===== src/rtl/snn_setup_loader.sv =====
// Host-side loader for the spiking core setup/execute pins.
// Streams weight/batchnorm/input bytes, runs the net, counts spikes.
module snn_setup_loader #(
  parameter int WEIGHT_BYTES = 80,
  parameter int BN_BYTES     = 40,
  parameter int INPUT_BYTES  = 2,
  parameter int DRAIN_CYCLES = 3,
  parameter int CNT_BITS     = 8
) (
  input  logic                  clk,
  input  logic                  reset,
  input  logic                  cmd_valid,
  output logic                  cmd_ready,
  input  logic [1:0]            cmd_op,
  input  logic [7:0]            cmd_arg,
  input  logic [7:0]            s_data,
  input  logic                  s_valid,
  output logic                  s_ready,
  output logic [7:0]            snn_data,
  output logic                  snn_execute,
  output logic                  snn_setup_sync,
  output logic [2:0]            snn_setup_control,
  input  logic [7:0]            spikes,
  output logic [8*CNT_BITS-1:0] spike_counts,
  output logic [2:0]            winner,
  output logic                  busy,
  output logic                  done
);

  localparam logic [1:0] S_IDLE  = 2'd0;
  localparam logic [1:0] S_LOAD  = 2'd1;
  localparam logic [1:0] S_RUN   = 2'd2;
  localparam logic [1:0] S_DRAIN = 2'd3;

  localparam logic [2:0] C_W    = 3'b001;
  localparam logic [2:0] C_BN   = 3'b110;
  localparam logic [2:0] C_IN   = 3'b000;
  localparam logic [2:0] C_IDLE = 3'b010;

  localparam int DW = $clog2(DRAIN_CYCLES + 1);
  localparam logic [DW-1:0] DRAIN_LAST = DW'(DRAIN_CYCLES - 1);

  logic [1:0]          state;
  logic [2:0]          code;
  logic [7:0]          target;
  logic [7:0]          nbytes;
  logic [7:0]          run_left;
  logic [DW-1:0]       drain_cnt;
  logic [CNT_BITS-1:0] cnt [8];
  logic                run_fire;

  assign cmd_ready = (state == S_IDLE);
  assign s_ready   = (state == S_LOAD);
  assign busy      = (state != S_IDLE);
  assign run_fire  = cmd_valid && cmd_ready && (cmd_op == 2'b11);

  always_ff @(posedge clk) begin
    if (reset) begin
      state             <= S_IDLE;
      code              <= C_IDLE;
      target            <= '0;
      nbytes            <= '0;
      run_left          <= '0;
      drain_cnt         <= '0;
      snn_data          <= '0;
      snn_execute       <= 1'b0;
      snn_setup_sync    <= 1'b0;
      snn_setup_control <= C_IDLE;
      done              <= 1'b0;
    end else begin
      done              <= 1'b0;
      snn_data          <= '0;
      snn_setup_sync    <= 1'b0;
      snn_setup_control <= C_IDLE;
      unique case (state)
        S_IDLE: begin
          if (cmd_valid) begin
            nbytes <= '0;
            unique case (cmd_op)
              2'b00: begin
                code   <= C_W;
                target <= 8'(WEIGHT_BYTES);
                state  <= S_LOAD;
              end
              2'b01: begin
                code   <= C_BN;
                target <= 8'(BN_BYTES);
                state  <= S_LOAD;
              end
              2'b10: begin
                code   <= C_IN;
                target <= 8'(INPUT_BYTES);
                state  <= S_LOAD;
              end
              2'b11: begin
                run_left    <= cmd_arg;
                drain_cnt   <= '0;
                snn_execute <= (cmd_arg != 8'd0);
                state <= (cmd_arg == 8'd0) ? S_DRAIN : S_RUN;
              end
            endcase
          end
        end
        S_LOAD: begin
          // byte is presented the cycle after it is accepted
          if (s_valid) begin
            snn_data          <= s_data;
            snn_setup_control <= code;
            snn_setup_sync    <= 1'b1;
            nbytes            <= nbytes + 8'd1;
            if (nbytes == target - 8'd1) begin
              state <= S_IDLE;
              done  <= 1'b1;
            end
          end
        end
        S_RUN: begin
          if (run_left == 8'd1) begin
            snn_execute <= 1'b0;
            state       <= S_DRAIN;
          end else begin
            run_left <= run_left - 8'd1;
          end
        end
        S_DRAIN: begin
          if (drain_cnt == DRAIN_LAST) begin
            state <= S_IDLE;
            done  <= 1'b1;
          end else begin
            drain_cnt <= drain_cnt + 1'b1;
          end
        end
        default: state <= S_IDLE;
      endcase
    end
  end

  always_ff @(posedge clk) begin
    if (reset || run_fire) begin
      for (int i = 0; i < 8; i++) cnt[i] <= '0;
    end else if (state == S_RUN || state == S_DRAIN) begin
      for (int i = 0; i < 8; i++) begin
        if (spikes[i] && (cnt[i] != '1))
          cnt[i] <= cnt[i] + 1'b1;
      end
    end
  end

  for (genvar g = 0; g < 8; g++) begin : g_pack
    assign spike_counts[g*CNT_BITS +: CNT_BITS] = cnt[g];
  end

  // strict compare keeps the lowest index on ties
  always_comb begin
    logic [CNT_BITS-1:0] best;
    best   = cnt[0];
    winner = 3'd0;
    for (int i = 1; i < 8; i++) begin
      if (cnt[i] > best) begin
        best   = cnt[i];
        winner = 3'(i);
      end
    end
  end

endmodule


===== config.mk =====
export PLATFORM = asap7
export DESIGN_NAME = snn_setup_loader
export DESIGN_NICKNAME = d
export VERILOG_FILES = /design/src/rtl/snn_setup_loader.sv
export SDC_FILE = /design/constraint.sdc
export NUM_CORES = 1
export LEC_CHECK = 0
export BUFFER_PORTS_ARGS = -buffer_cell BUFx2_ASAP7_75t_R
export CORE_MARGIN = 0.75
export CORE_UTILIZATION = 55
export CORNER = BC
export CTS_BUF_LIST = BUFx16f_ASAP7_75t_R
export DETAILED_ROUTE_END_ITERATION = 10
export PLACE_DENSITY = 0.83
export SETUP_SLACK_MARGIN = 5.0
export SYNTH_ARGS = -nofsm -noshare
export SYNTH_HDL_FRONTEND = slang
export SYNTH_SLANG_ARGS = --single-unit

===== constraint.sdc =====
# times in ps, capacitances in fF
create_clock -name clk -period 948 [get_ports clk]
set_input_delay 0 -clock clk [delete_from_list [all_inputs] [get_ports clk]]
set_output_delay 0 -clock clk [all_outputs]
set_load 0.5 [all_outputs]

======== Word-level counts from Yosys, hierarchy flattened ========
Memory sizes are Yosys's and may differ from the RTL's.
Index checks and enable logic that the tools add are counted.
storage, ports and cells
  word-level logic and storage cells ...... 181
  memories kept ........................... 1
  register bits ........................... 45
  output and inout port bits .............. 84
  memory bits (writable) .................. 64
  input bits .............................. 30
memory list
  memory  depth  width  rd ports  clocked after Yosys merged registers in  wr ports  line  text
  cnt     8      8      8         0                                        8         49    logic [CNT_BITS-1:0] cnt [8];
operators by class
  add/subtract/negate cells ............... 12
  equality and inequality tests ........... 25
  multiplexer cells ....................... 85
  bitwise gates (word level) .............. 10
  $lt $le $gt $ge ......................... 7
  reductions and logical operators ........ 30
operators by type and width
  kind                                                                number
  8-bit 2-to-1 mux                                                    19
  8-bit by 1-bit adder with 8-bit output, second input constant       9
  8-bit inequality test, second input constant                        8
  8-bit > comparator                                                  7
  1-bit 2-to-1 mux                                                    43
  8-bit one-hot mux with 2 select lines                               2
  8-bit one-hot mux with 3 select lines                               1
  3-bit 2-to-1 mux                                                    6
  2-bit 2-to-1 mux                                                    8
  8-bit by 1-bit subtractor with 8-bit output, second input constant  2
  2-bit inequality test, second input constant                        6
  4-bit AND reduction                                                 3
  2-bit == test, second input constant                                5
  1-bit logical AND                                                   10
  3-bit one-hot mux with 3 select lines                               1
  8-bit by 1-bit == test with 1-bit output, second input constant     1
  8-bit == test                                                       1
  8-bit zero test                                                     1
  1-bit OR                                                            8
  2-bit one-hot mux with 2 select lines                               2
  2-bit one-hot mux with 4 select lines                               1
  2-bit nonzero test                                                  4
  8-bit nonzero test                                                  1
  3-bit AND reduction                                                 2
  other kinds (11)                                                    18

======== Depth between registers and ports, before layout ========
Gate-level depths: netlist (run 1).
An unclocked memory read counts as a cell.
  depth in word-level cells ............... 15
  depth in mapped cells ................... 41
  depth with buffers taken out ............ 30

======== Worst setup path before layout (run 1) ========
No wires, ideal clock.
  path kind ............................... reg-to-output
  start point ............................. memory cnt[0][4]
  end point ............................... output port winner[0]
  stages on the path, launching flop included .. 39
  arrival ................................. 889.0 ps
  required time ........................... 948.0 ps
  setup slack ............................. 59.0 ps
  path buffers ............................ 8
  cell sequence ........................... DFFHQNx1 BUFx4f XOR2x2 OR4x1 BUFx3 OA21x2 AO33x2 AO221x1 OA22x2 AO22x2 BUFx6f AND5x1 OR4x1 OR5x1 OAI22x1 AOI211x1 OA211x2 OAI21x1 [3 not listed] BUFx6f BUFx12f OA22x2 AND4x1 AND4x2 AND3x1 BUFx3 OA31x2 NAND2x1 OA21x2 XNOR2x1 OR5x1 BUFx6f AND2x2 AO221x1 OR5x1 OR3x1 OA22x2
RTL lines
  item             line  text
  start, declared  49
  end, declared    25    output logic [2:0] winner,

==> flow_summary.json, run 1 <==
{
  "drtIter0Drc": 317,
  "seq_area_sq_um": 29.8,
  "clock-sinks": 102,
  "rows": 62,
  "rr_endpoint": "cnt[0][9]",
  "vias_per_cell": 8.48,
  "tns_ps": -11.2,
  "design_area_sq_um": 181,
  "firstDrtPassIters": 4,
  "critPathSlowestCell": "DFFHQNx2",
  "htreeDepth": 3,
  "relSlewSlack_pct": 60.3,
  "ant_nets": 0,
  "fin_crit_ps": 953,
  "avgSynthCellArea_sq_um": 0.115,
  "syn2layout_area_growth_pct": 14.8,
  "ys_ff_latch": 102,
  "diodes": 0,
  "grt-ovfl-total": 0,
  "start_kind": "register",
  "crit_arrival_ps": 953,
  "clockBufferDepth": 2,
  "hold_path_depth": 5,
  "synth_area_sq_um": 157,
  "ys.flop_type": "DFFHQNx1",
  "num-fill-cells": 1364,
  "violations": "negative setup slack",
  "cp_max_fo": 11,
  "num_vias": 14300,
  "setup_viol": 3,
  "synthTopCellsByArea": "DFFHQNx1, AND3x1, NAND2x1",
  "yosys_warnings": 1,
  "synth_top_area_share_pct": 18.9,
  "grt_max_degree": 55,
  "synth_cells": 1370,
  "async_reset_ff_share_pct": 0,
  "cp.required_ps": 948,
  "final_hold_viol_count": 0,
  "slowest_delay_ps": 52,
  "root_buffer": "BUFx16f",
  "dp_hpwl_um": 2810,
  "drc": 0,
  "crit_type": "reg -> out",
  "ys_seq_area_share_pct": 18.9,
  "cp_num_buf_inv": 7,
  "routedWlPerCell_um": 2.33,
  "netlist_top_cells_count": "AND3x1, INVx1, DFFHQNx1, NAND2x1, AND2x2",
  "hp-start": "cmd_arg[2]",
  "timing.final.max_slew_violations": 0,
  "gp_congestion": 0.605,
  "fmax_mhz": 1050,
  "grt_pass1_wl_um": 6030,
  "dieArea_sq_um": 339,
  "cts_tree": "done",
  "drive_gt1_share_pct": 42.9,
  "status": "complete, but fails checks",
  "crit_family": "compound AO/OA/AOI/OAI gates",
  "finalCritPeriodShare_pct": 101,
  "tightest_slew_ps": 127,
  "initial_core_util_pct": 55.6,
  "io_pins": 114,
  "nNetsFinal": 1588,
  "skew_ps": 5.56,
  "r2r_slack_ps": 617,
  "maxCapViolCount": 0,
  "place_ws_ps": -5.36,
  "clk_pin_slew_ps": 13,
  "grtUsageTotal_pct": 13.3,
  "r2r_cells": 8,
  "cts-buffers-inserted": 9,
  "critPathMostFrequentCell": "BUFx3",
  "hold_end": "run_left[2]",
  "core_area_sq_um": 283,
  "final.setup.worst_slack_ps": -5.25,
  "die_h_um": 18.4,
  "grt_setup_unrepaired": "true",
  "hp-class": "in -> reg",
  "synth_cell_type_count": 51,
  "die_width_um": 18.4,
  "endpoint_kind": "output pin",
  "synth_nets": 1400,
  "clkLatencyLatePin_ps": 42,
  "wirelength_um": 3930,
  "dpl_cell_area_sq_um": 165,
  "yosys.area.top_type": "DFFHQNx1",
  "grt_pass1_vias": 12500,
  "io_buffer_count": 113,
  "regToRegStartpoint": "state[1]",
  "multiInputGateArea_sq_um": 114
}
layer usage:
metal	global-route usage, %	wire, um	up-vias
M7	0	0	-
M6	0	0	0
M5	2.57	91	0
M4	2.52	477	126
M3	29.5	2060	1234
M2	29.5	1300	7584
M1	-	-	5354
sequential cells by signal (all words and copies together) (netlist names), 2 cells and up:
name,flops
cnt,64
code,2
drain_cnt,2
nbytes,8
run_left,8
snn_data,8
snn_setup_control,3
state,2
target,2
layout make-up:
class	count	area share (%)
Timing Repair Buffer	287	13.2
Multi-Input combinational cell	1044	63.0
Sequential cell	102	16.5
Clock inverter	7	0.880
Inverter	114	2.85
Tap cell	124	2.00
Clock buffer	9	1.60
placed cells by master (no fill, tap or decap), drive strengths merged:
cell / n
NAND2: 102
AOI22: 4
AND5: 15
AND3: 104
OR3: 82
AO33: 9
OAI22: 12
CKINVDC: 3
XNOR2: 25
AOI21: 30
AO31: 3
OA21: 59
OA33: 1
AO32: 10
AOI211: 22
AO22: 13
AND4: 39
INV: 118
OAI21: 24
OA221: 1
OR5: 26
XOR2: 15
OA211: 32
NOR2: 52
OA22: 10
NOR3: 15
BUF: 296
AND2: 90
AO21: 82
MAJ: 7
OR2: 61
OA31: 2
AO222: 1
NAND3: 9
OR4: 38
AO221: 25
AOI221: 5
AO211: 19
DFFHQN: 102
through the flow:
| step | hold slack [ps] | utilization [%] | cells |
|---|---|---|---|
| global placement | 14.9 | 58.5 | 1562 |
| global route | 2.02 | 63.8 | 1687 |
| detailed placement | 15.1 | 58.5 | 1562 |
| CTS | 0.783 | 62.9 | 1663 |
| floorplan | 2.95 | - | 1370 |
| finish | 1.17 | 63.8 | 1687 |
worst reg2reg max path, stage by stage, from the launching register on:
cell	delay, ps
DFFHQNx1	71
AND3x1	43
AND3x1	32
NOR2x1	11
BUFx3	44
OA211x2	67
NOR2x1	19
OA21x2	21
OR2x2	14
cell families (layout without fill, tap and decap cells):
family | count (synthesis) | after routing | share of synthesized area (%)
XOR/XNOR | 40 | 40 | 4.09
AND/OR/NAND/NOR | 633 | 633 | 37.9
flip-flops | 102 | 102 | 18.9
AO/OA/AOI/OAI | 361 | 364 | 29.0
adder cells (fa/ha/maj) | 7 | 7 | 0.584
buffers and inverters | 227 | 417 | 9.56
worst max path at each step:
stage	from	end	slack, ps	depth (start not counted)
2_1_floorplan	cnt[0][4]	winner[0]	59	38
4_1_cts	cnt[0][15]	winner[1]	5	39
3_3_place_gp	cnt[0][10]	winner[0]	5	32
5_1_grt	cnt[0][15]	winner[1]	-21	39
3_5_place_dp	cnt[0][10]	winner[1]	-5	33
6_report	cnt[0][15]	winner[0]	-5	37
timing repair:
action | CTS | global route
setup endpoints to repair | 3 | 3
gates cloned | 4 | 1
hold endpoints to repair | 36 | 0
setup buffers | 30 | 23
hold buffers | 51 | 0
pin swaps | 25 | 18
resized for setup | 32 | 11
Power of run 1 is not shown: default switching activity piles up to over one toggle a cycle in this logic, so the estimate is an artifact.
==> inputs of run 2 (changes only) <==
--- a/config.mk
+++ b/config.mk
@@ -5,13 +5,16 @@
 export SDC_FILE = /design/constraint.sdc
 export NUM_CORES = 1
 export LEC_CHECK = 0
+export ABC_AREA = 1
 export BUFFER_PORTS_ARGS = -buffer_cell BUFx2_ASAP7_75t_R
+export CELL_PAD_IN_SITES_DETAIL_PLACEMENT = 2
+export CELL_PAD_IN_SITES_GLOBAL_PLACEMENT = 2
 export CORE_MARGIN = 0.75
-export CORE_UTILIZATION = 55
+export CORE_UTILIZATION = 38
 export CORNER = BC
 export CTS_BUF_LIST = BUFx16f_ASAP7_75t_R
 export DETAILED_ROUTE_END_ITERATION = 10
-export PLACE_DENSITY = 0.83
+export PLACE_DENSITY = 0.9
 export SETUP_SLACK_MARGIN = 5.0
 export SYNTH_ARGS = -nofsm -noshare
 export SYNTH_HDL_FRONTEND = slang
==> flow_summary.json, run 2 <==
{
  "synth_comb_area_leader": "simple AND/OR/NAND/NOR gates",
  "drtIter0Drc": 124,
  "clockBufferDepth": 2,
  "design_area_sq_um": 181,
  "final_hold_viol_count": 0,
  "slowest_delay_ps": 53,
  "dieArea_sq_um": 456,
  "status": "complete, but fails checks",
  "synth_area_sq_um": 150,
  "dpl_cell_area_sq_um": 159,
  "synth_compound_area_share_pct": 31.5,
  "routedWlPerCell_um": 2.96,
  "critPathSlowestCell": "DFFHQNx1",
  "avgSynthCellArea_sq_um": 0.109,
  "ys_seq_area_share_pct": 19.8,
  "wirelength_um": 5250,
  "hp-class": "in -> reg",
  "layout_common_cells": "INVx1, BUFx2, AOI21x1",
  "cp.required_ps": 948,
  "io_buffer_count": 113,
  "ys.flop_type": "DFFHQNx1",
  "grt_setup_unrepaired": "true",
  "clk_pin_slew_ps": 15,
  "rows": 73,
  "violations": "negative setup slack",
  "synth_xor_area_share_pct": 1.96,
  "synth_cell_type_count": 38,
  "die_width_um": 21.4,
  "timing.final.max_slew_violations": 0,
  "tightest_slew_ps": 219,
  "netlist_top_cells_count": "INVx1, NAND2x1, AOI21x1",
  "cts-buffers-inserted": 9,
  "relSlewSlack_pct": 31.5,
  "ys_ff_latch": 102,
  "nNetsFinal": 1653,
  "yosys_warnings": 1,
  "fmax_mhz": 1020,
  "initial_core_util_pct": 38.4,
  "fin_crit_ps": 977,
  "yosys.area.top_type": "DFFHQNx1",
  "crit_arrival_ps": 977,
  "drive_gt1_share_pct": 31.0,
  "async_reset_ff_share_pct": 0,
  "root_buffer": "BUFx16f",
  "die_h_um": 21.4,
  "setup_viol": 3,
  "syn2layout_area_growth_pct": 20.5,
  "num_vias": 13400,
  "synth_nets": 1405,
  "diodes": 0,
  "synth_cells": 1375,
  "clkLatencyLatePin_ps": 46,
  "drc": 0,
  "final_common_cell": "INVx1",
  "ant_nets": 0,
  "core_area_sq_um": 391,
  "maxCapViolCount": 0,
  "dp_hpwl_um": 3210,
  "synth-adder-area-share_pct": 0,
  "cp_max_fo": 10,
  "yosysMostFrequentCell": "INVx1",
  "firstDrtPassIters": 4,
  "synth_top_area_share_pct": 19.8,
  "vias_per_cell": 7.58,
  "endpoint_kind": "output pin",
  "start_kind": "register",
  "grt_max_degree": 36,
  "grtUsageTotal_pct": 12.5,
  "cts_tree": "done",
  "final.setup.worst_slack_ps": -28.8,
  "largest_reg_flops": 64,
  "gp_congestion": 0.563,
  "grt_pass1_wl_um": 7230,
  "io_pins": 114,
  "clock-sinks": 102,
  "tns_ps": -83.5,
  "top_register": "cnt",
  "grt-ovfl-total": 0,
  "htreeDepth": 3,
  "crit_type": "reg -> out",
  "grt_pass1_vias": 12900,
  "finalCritPeriodShare_pct": 103,
  "synth-simple-area-share_pct": 36.5,
  "synthTopCellsByArea": "DFFHQNx1, AOI21x1, NAND2x1",
  "skew_ps": 8.70
}
## run 2: worst max-delay path, delay by kind of cell, from the launching register on
| kind | cells | cell delay (ps) |
|---|---|---|
| buffers and inverters | 10 | 176 |
| DFF | 1 | 53 |
| and+or+nand+nor | 31 | 470 |
| AOI/OAI and AO/OA | 12 | 177 |
| xor gates and xnor gates | 1 | 33 |
## run 2: worst paths after layout
path | depth (start not counted) | endpoint | slack [ps] | start
max | 54 | winner[2] | -29 | cnt[0][6]
max reg2reg | 6 | cnt[0][12] | 614 | state[0]
min reg2reg | 1 | snn_setup_control[1] | 38 | code[1]
min | 4 | cnt[1][23] | 3 | spikes[6]
## run 2: what timing repair did
item | 4_1_cts | 5_1_grt
hold endpoints to repair | 28 | 1
endpoints found under the setup margin | 3 | 3
pin swaps | 20 | 73
gates resized for setup | 18 | 35
cloned | 1 | 0
hold buffers | 56 | 1
setup buffers | 46 | 56
## run 2: area by class of cell
type / count / area [sq um]
Clock buffer: 9 / 2.89
Multi-Input combinational cell: 990 / 107
Clock inverter: 7 / 2.26
Sequential cell: 102 / 29.8
Inverter: 227 / 10.3
Timing Repair Buffer: 293 / 24.3
Tap cell: 146 / 4.26
Fill cell: 2637 / 210
## run 2: cell families (layout without fill, tap and decap cells)
kind of cell / after synthesis / count (layout)
AO/OA/AOI/OAI: 423 / 423
XOR/XNOR: 18 / 18
buffers and inverters: 284 / 536
flip-flops: 102 / 102
AND/OR/NAND/NOR: 548 / 549
## run 2: through the flow
stage / cells / hold WS, ps / setup slack [ps] / util, %
floorplan: 1375 / 0.557 / 58.5 / -
global placement: 1598 / 12.7 / -33.8 / 40.8
detailed placement: 1598 / 12.9 / -61.1 / 40.8
CTS: 1717 / 0.0393 / 5.10 / 44.6
global route: 1774 / 0.690 / -59.9 / 46.3
finish: 1774 / 2.60 / -28.8 / 46.3
## run 2: layer usage
layer | wire (um) | up-vias | GRT usage [%]
M5 | 135 | 2 | 2.67
M3 | 2920 | 575 | 28.5
M7 | 0 | - | 0
M1 | - | 5002 | -
M4 | 304 | 123 | 2.10
M6 | 0 | 0 | 0
M2 | 1880 | 7742 | 26.5
Power of run 2 is left out for the same reason.
==> inputs of run 3 (changes only) <==
--- a/config.mk
+++ b/config.mk
@@ -15,7 +15,7 @@
 export CTS_BUF_LIST = BUFx16f_ASAP7_75t_R
 export DETAILED_ROUTE_END_ITERATION = 10
 export PLACE_DENSITY = 0.9
-export SETUP_SLACK_MARGIN = 5.0
+export SETUP_SLACK_MARGIN = 30.0
 export SYNTH_ARGS = -nofsm -noshare
 export SYNTH_HDL_FRONTEND = slang
 export SYNTH_SLANG_ARGS = --single-unit
==> flow_summary.json, run 3 (same netlist as run 2, synthesis figures left out) <==
{
  "grt_pass1_wl_um": 7870,
  "firstDrtPassIters": 4,
  "grtUsageTotal_pct": 13.8,
  "skew_ps": 10.5,
  "finalHoldWorstSlack_ps": -2.12,
  "gp_congestion": 0.563,
  "layout_common_cells": "INVx1, BUFx2, AOI21x1",
  "cts-buffers-inserted": 9,
  "drive_gt1_share_pct": 32.9,
  "cts_tree": "done",
  "io_buffer_count": 113,
  "largest_reg_flops": 64,
  "final_hold_viol_count": 2,
  "dp_hpwl_um": 3210,
  "regToRegStartpoint": "state[0]",
  "dieArea_sq_um": 456,
  "io_pins": 114,
  "root_buffer": "BUFx16f",
  "cp_max_fo": 6,
  "vias_per_cell": 7.64,
  "maxCapViolCount": 0,
  "grt_max_degree": 36,
  "top_register": "cnt",
  "status": "complete, but fails checks",
  "slowest_delay_ps": 55,
  "rows": 73,
  "fin_util_pct": 47.5,
  "grt_pass1_vias": 13500,
  "hp-class": "in -> reg",
  "clock-sinks": 102,
  "place_ws_ps": -61.1,
  "clk_pin_slew_ps": 16,
  "multiInputGateArea_sq_um": 108,
  "core_area_sq_um": 391,
  "finalCritPeriodShare_pct": 102,
  "r2r_slack_ps": 610,
  "seq_area_sq_um": 29.9,
  "crit_start": "cnt[0][7]",
  "drtIter0Drc": 201,
  "drc": 0,
  "clkLatencyLatePin_ps": 47,
  "num-fill-cells": 2620,
  "diodes": 0,
  "fmax_mhz": 1040,
  "r2r_cells": 6,
  "grt_setup_unrepaired": "true",
  "timing.final.max_slew_violations": 0,
  "die_h_um": 21.4,
  "htreeDepth": 3,
  "start_kind": "register",
  "initial_core_util_pct": 38.4,
  "final_common_cell": "INVx1",
  "grt-ovfl-total": 0,
  "cp.required_ps": 948,
  "crit_arrival_ps": 963,
  "clockBufferDepth": 2,
  "setup_viol": 3,
  "routedWlPerCell_um": 3.05,
  "num_vias": 13700,
  "hold_path_depth": 4,
  "critPathSlowestCell": "DFFHQNx2",
  "tightest_slew_ps": 221,
  "violations": "negative hold slack, negative setup slack",
  "hp-start": "spikes[6]",
  "final.setup.worst_slack_ps": -15.4,
  "nNetsFinal": 1673,
  "fin_crit_ps": 963,
  "syn2layout_area_growth_pct": 23.6,
  "relSlewSlack_pct": 30.9,
  "die_width_um": 21.4,
  "rr_endpoint": "cnt[0][12]",
  "wirelength_um": 5480,
  "endpoint_kind": "output pin",
  "crit_type": "reg -> out",
  "hold_end": "cnt[1][23]",
  "ant_nets": 0
}
## run 3: cell count changes in the layout (fill, tap and decap cells not counted), sizes merged
cell	change
NAND2	+1
BUF	+19
## run 3: cell type report
| cell class | instances | share of cell area (%) |
|---|---|---|
| repair buffers | 312 | 14.8 |
| clock buffers | 9 | 1.56 |
| inverters | 227 | 5.59 |
| clock inverters | 7 | 1.22 |
| well taps | 146 | 2.30 |
| multi-input cells | 991 | 58.5 |
| flip-flops and latches | 102 | 16.1 |
## run 3: worst max-delay path: cells and delay by family, from the launching register on
family / cells / cell delay, ps
simple gates: 28 / 407
compound gates: 14 / 206
buf+inv: 12 / 201
flops: 1 / 55
xor+xnor: 1 / 28
## run 3: through the flow
step	instances	hold slack (ps)	setup TNS, ps	cell area, sq um
after global routing	1794	-2.29	-148	185
after detailed placement	1598	12.9	-183	159
after CTS	1765	0.0393	0	182
final	1794	-2.12	-45.0	185
after global placement	1598	12.7	-101	159
after floorplan	1375	0.557	0	150
## run 3: routing by layer
| layer | vias to the layer above | GRT usage (%) | wire length (um) | part of all wire (%) |
|---|---|---|---|---|
| M3 | 706 | 32.7 | 3110 | 57 |
| M6 | 0 | 0 | 0 | 0 |
| M2 | 7823 | 27.6 | 1880 | 34 |
| M1 | 5038 | - | - | - |
| M5 | 0 | 3.30 | 134 | 2.4 |
| M7 | - | 0 | 0 | 0 |
| M4 | 132 | 2.52 | 352 | 6.4 |
## run 3: worst max-delay path by stage
stage	slack, ps	depth (start not counted)	end
4_1_cts	31	56	winner[0]
5_1_grt	-50	56	winner[1]
3_5_place_dp	-61	49	winner[0]
3_3_place_gp	-34	49	winner[0]
6_report	-15	55	winner[1]
2_1_floorplan	58	50	winner[0]
## run 3: repair_timing
action / 4_1_cts / 5_1_grt
resized for setup: 62 / 29
setup endpoints to repair: 3 / 3
cloned: 2 / 0
pin swaps: 90 / 73
endpoints found under the hold margin: 28 / 0
hold buffers: 56 / 0
setup buffers: 93 / 29
Power of run 3 is left out for the same reason.
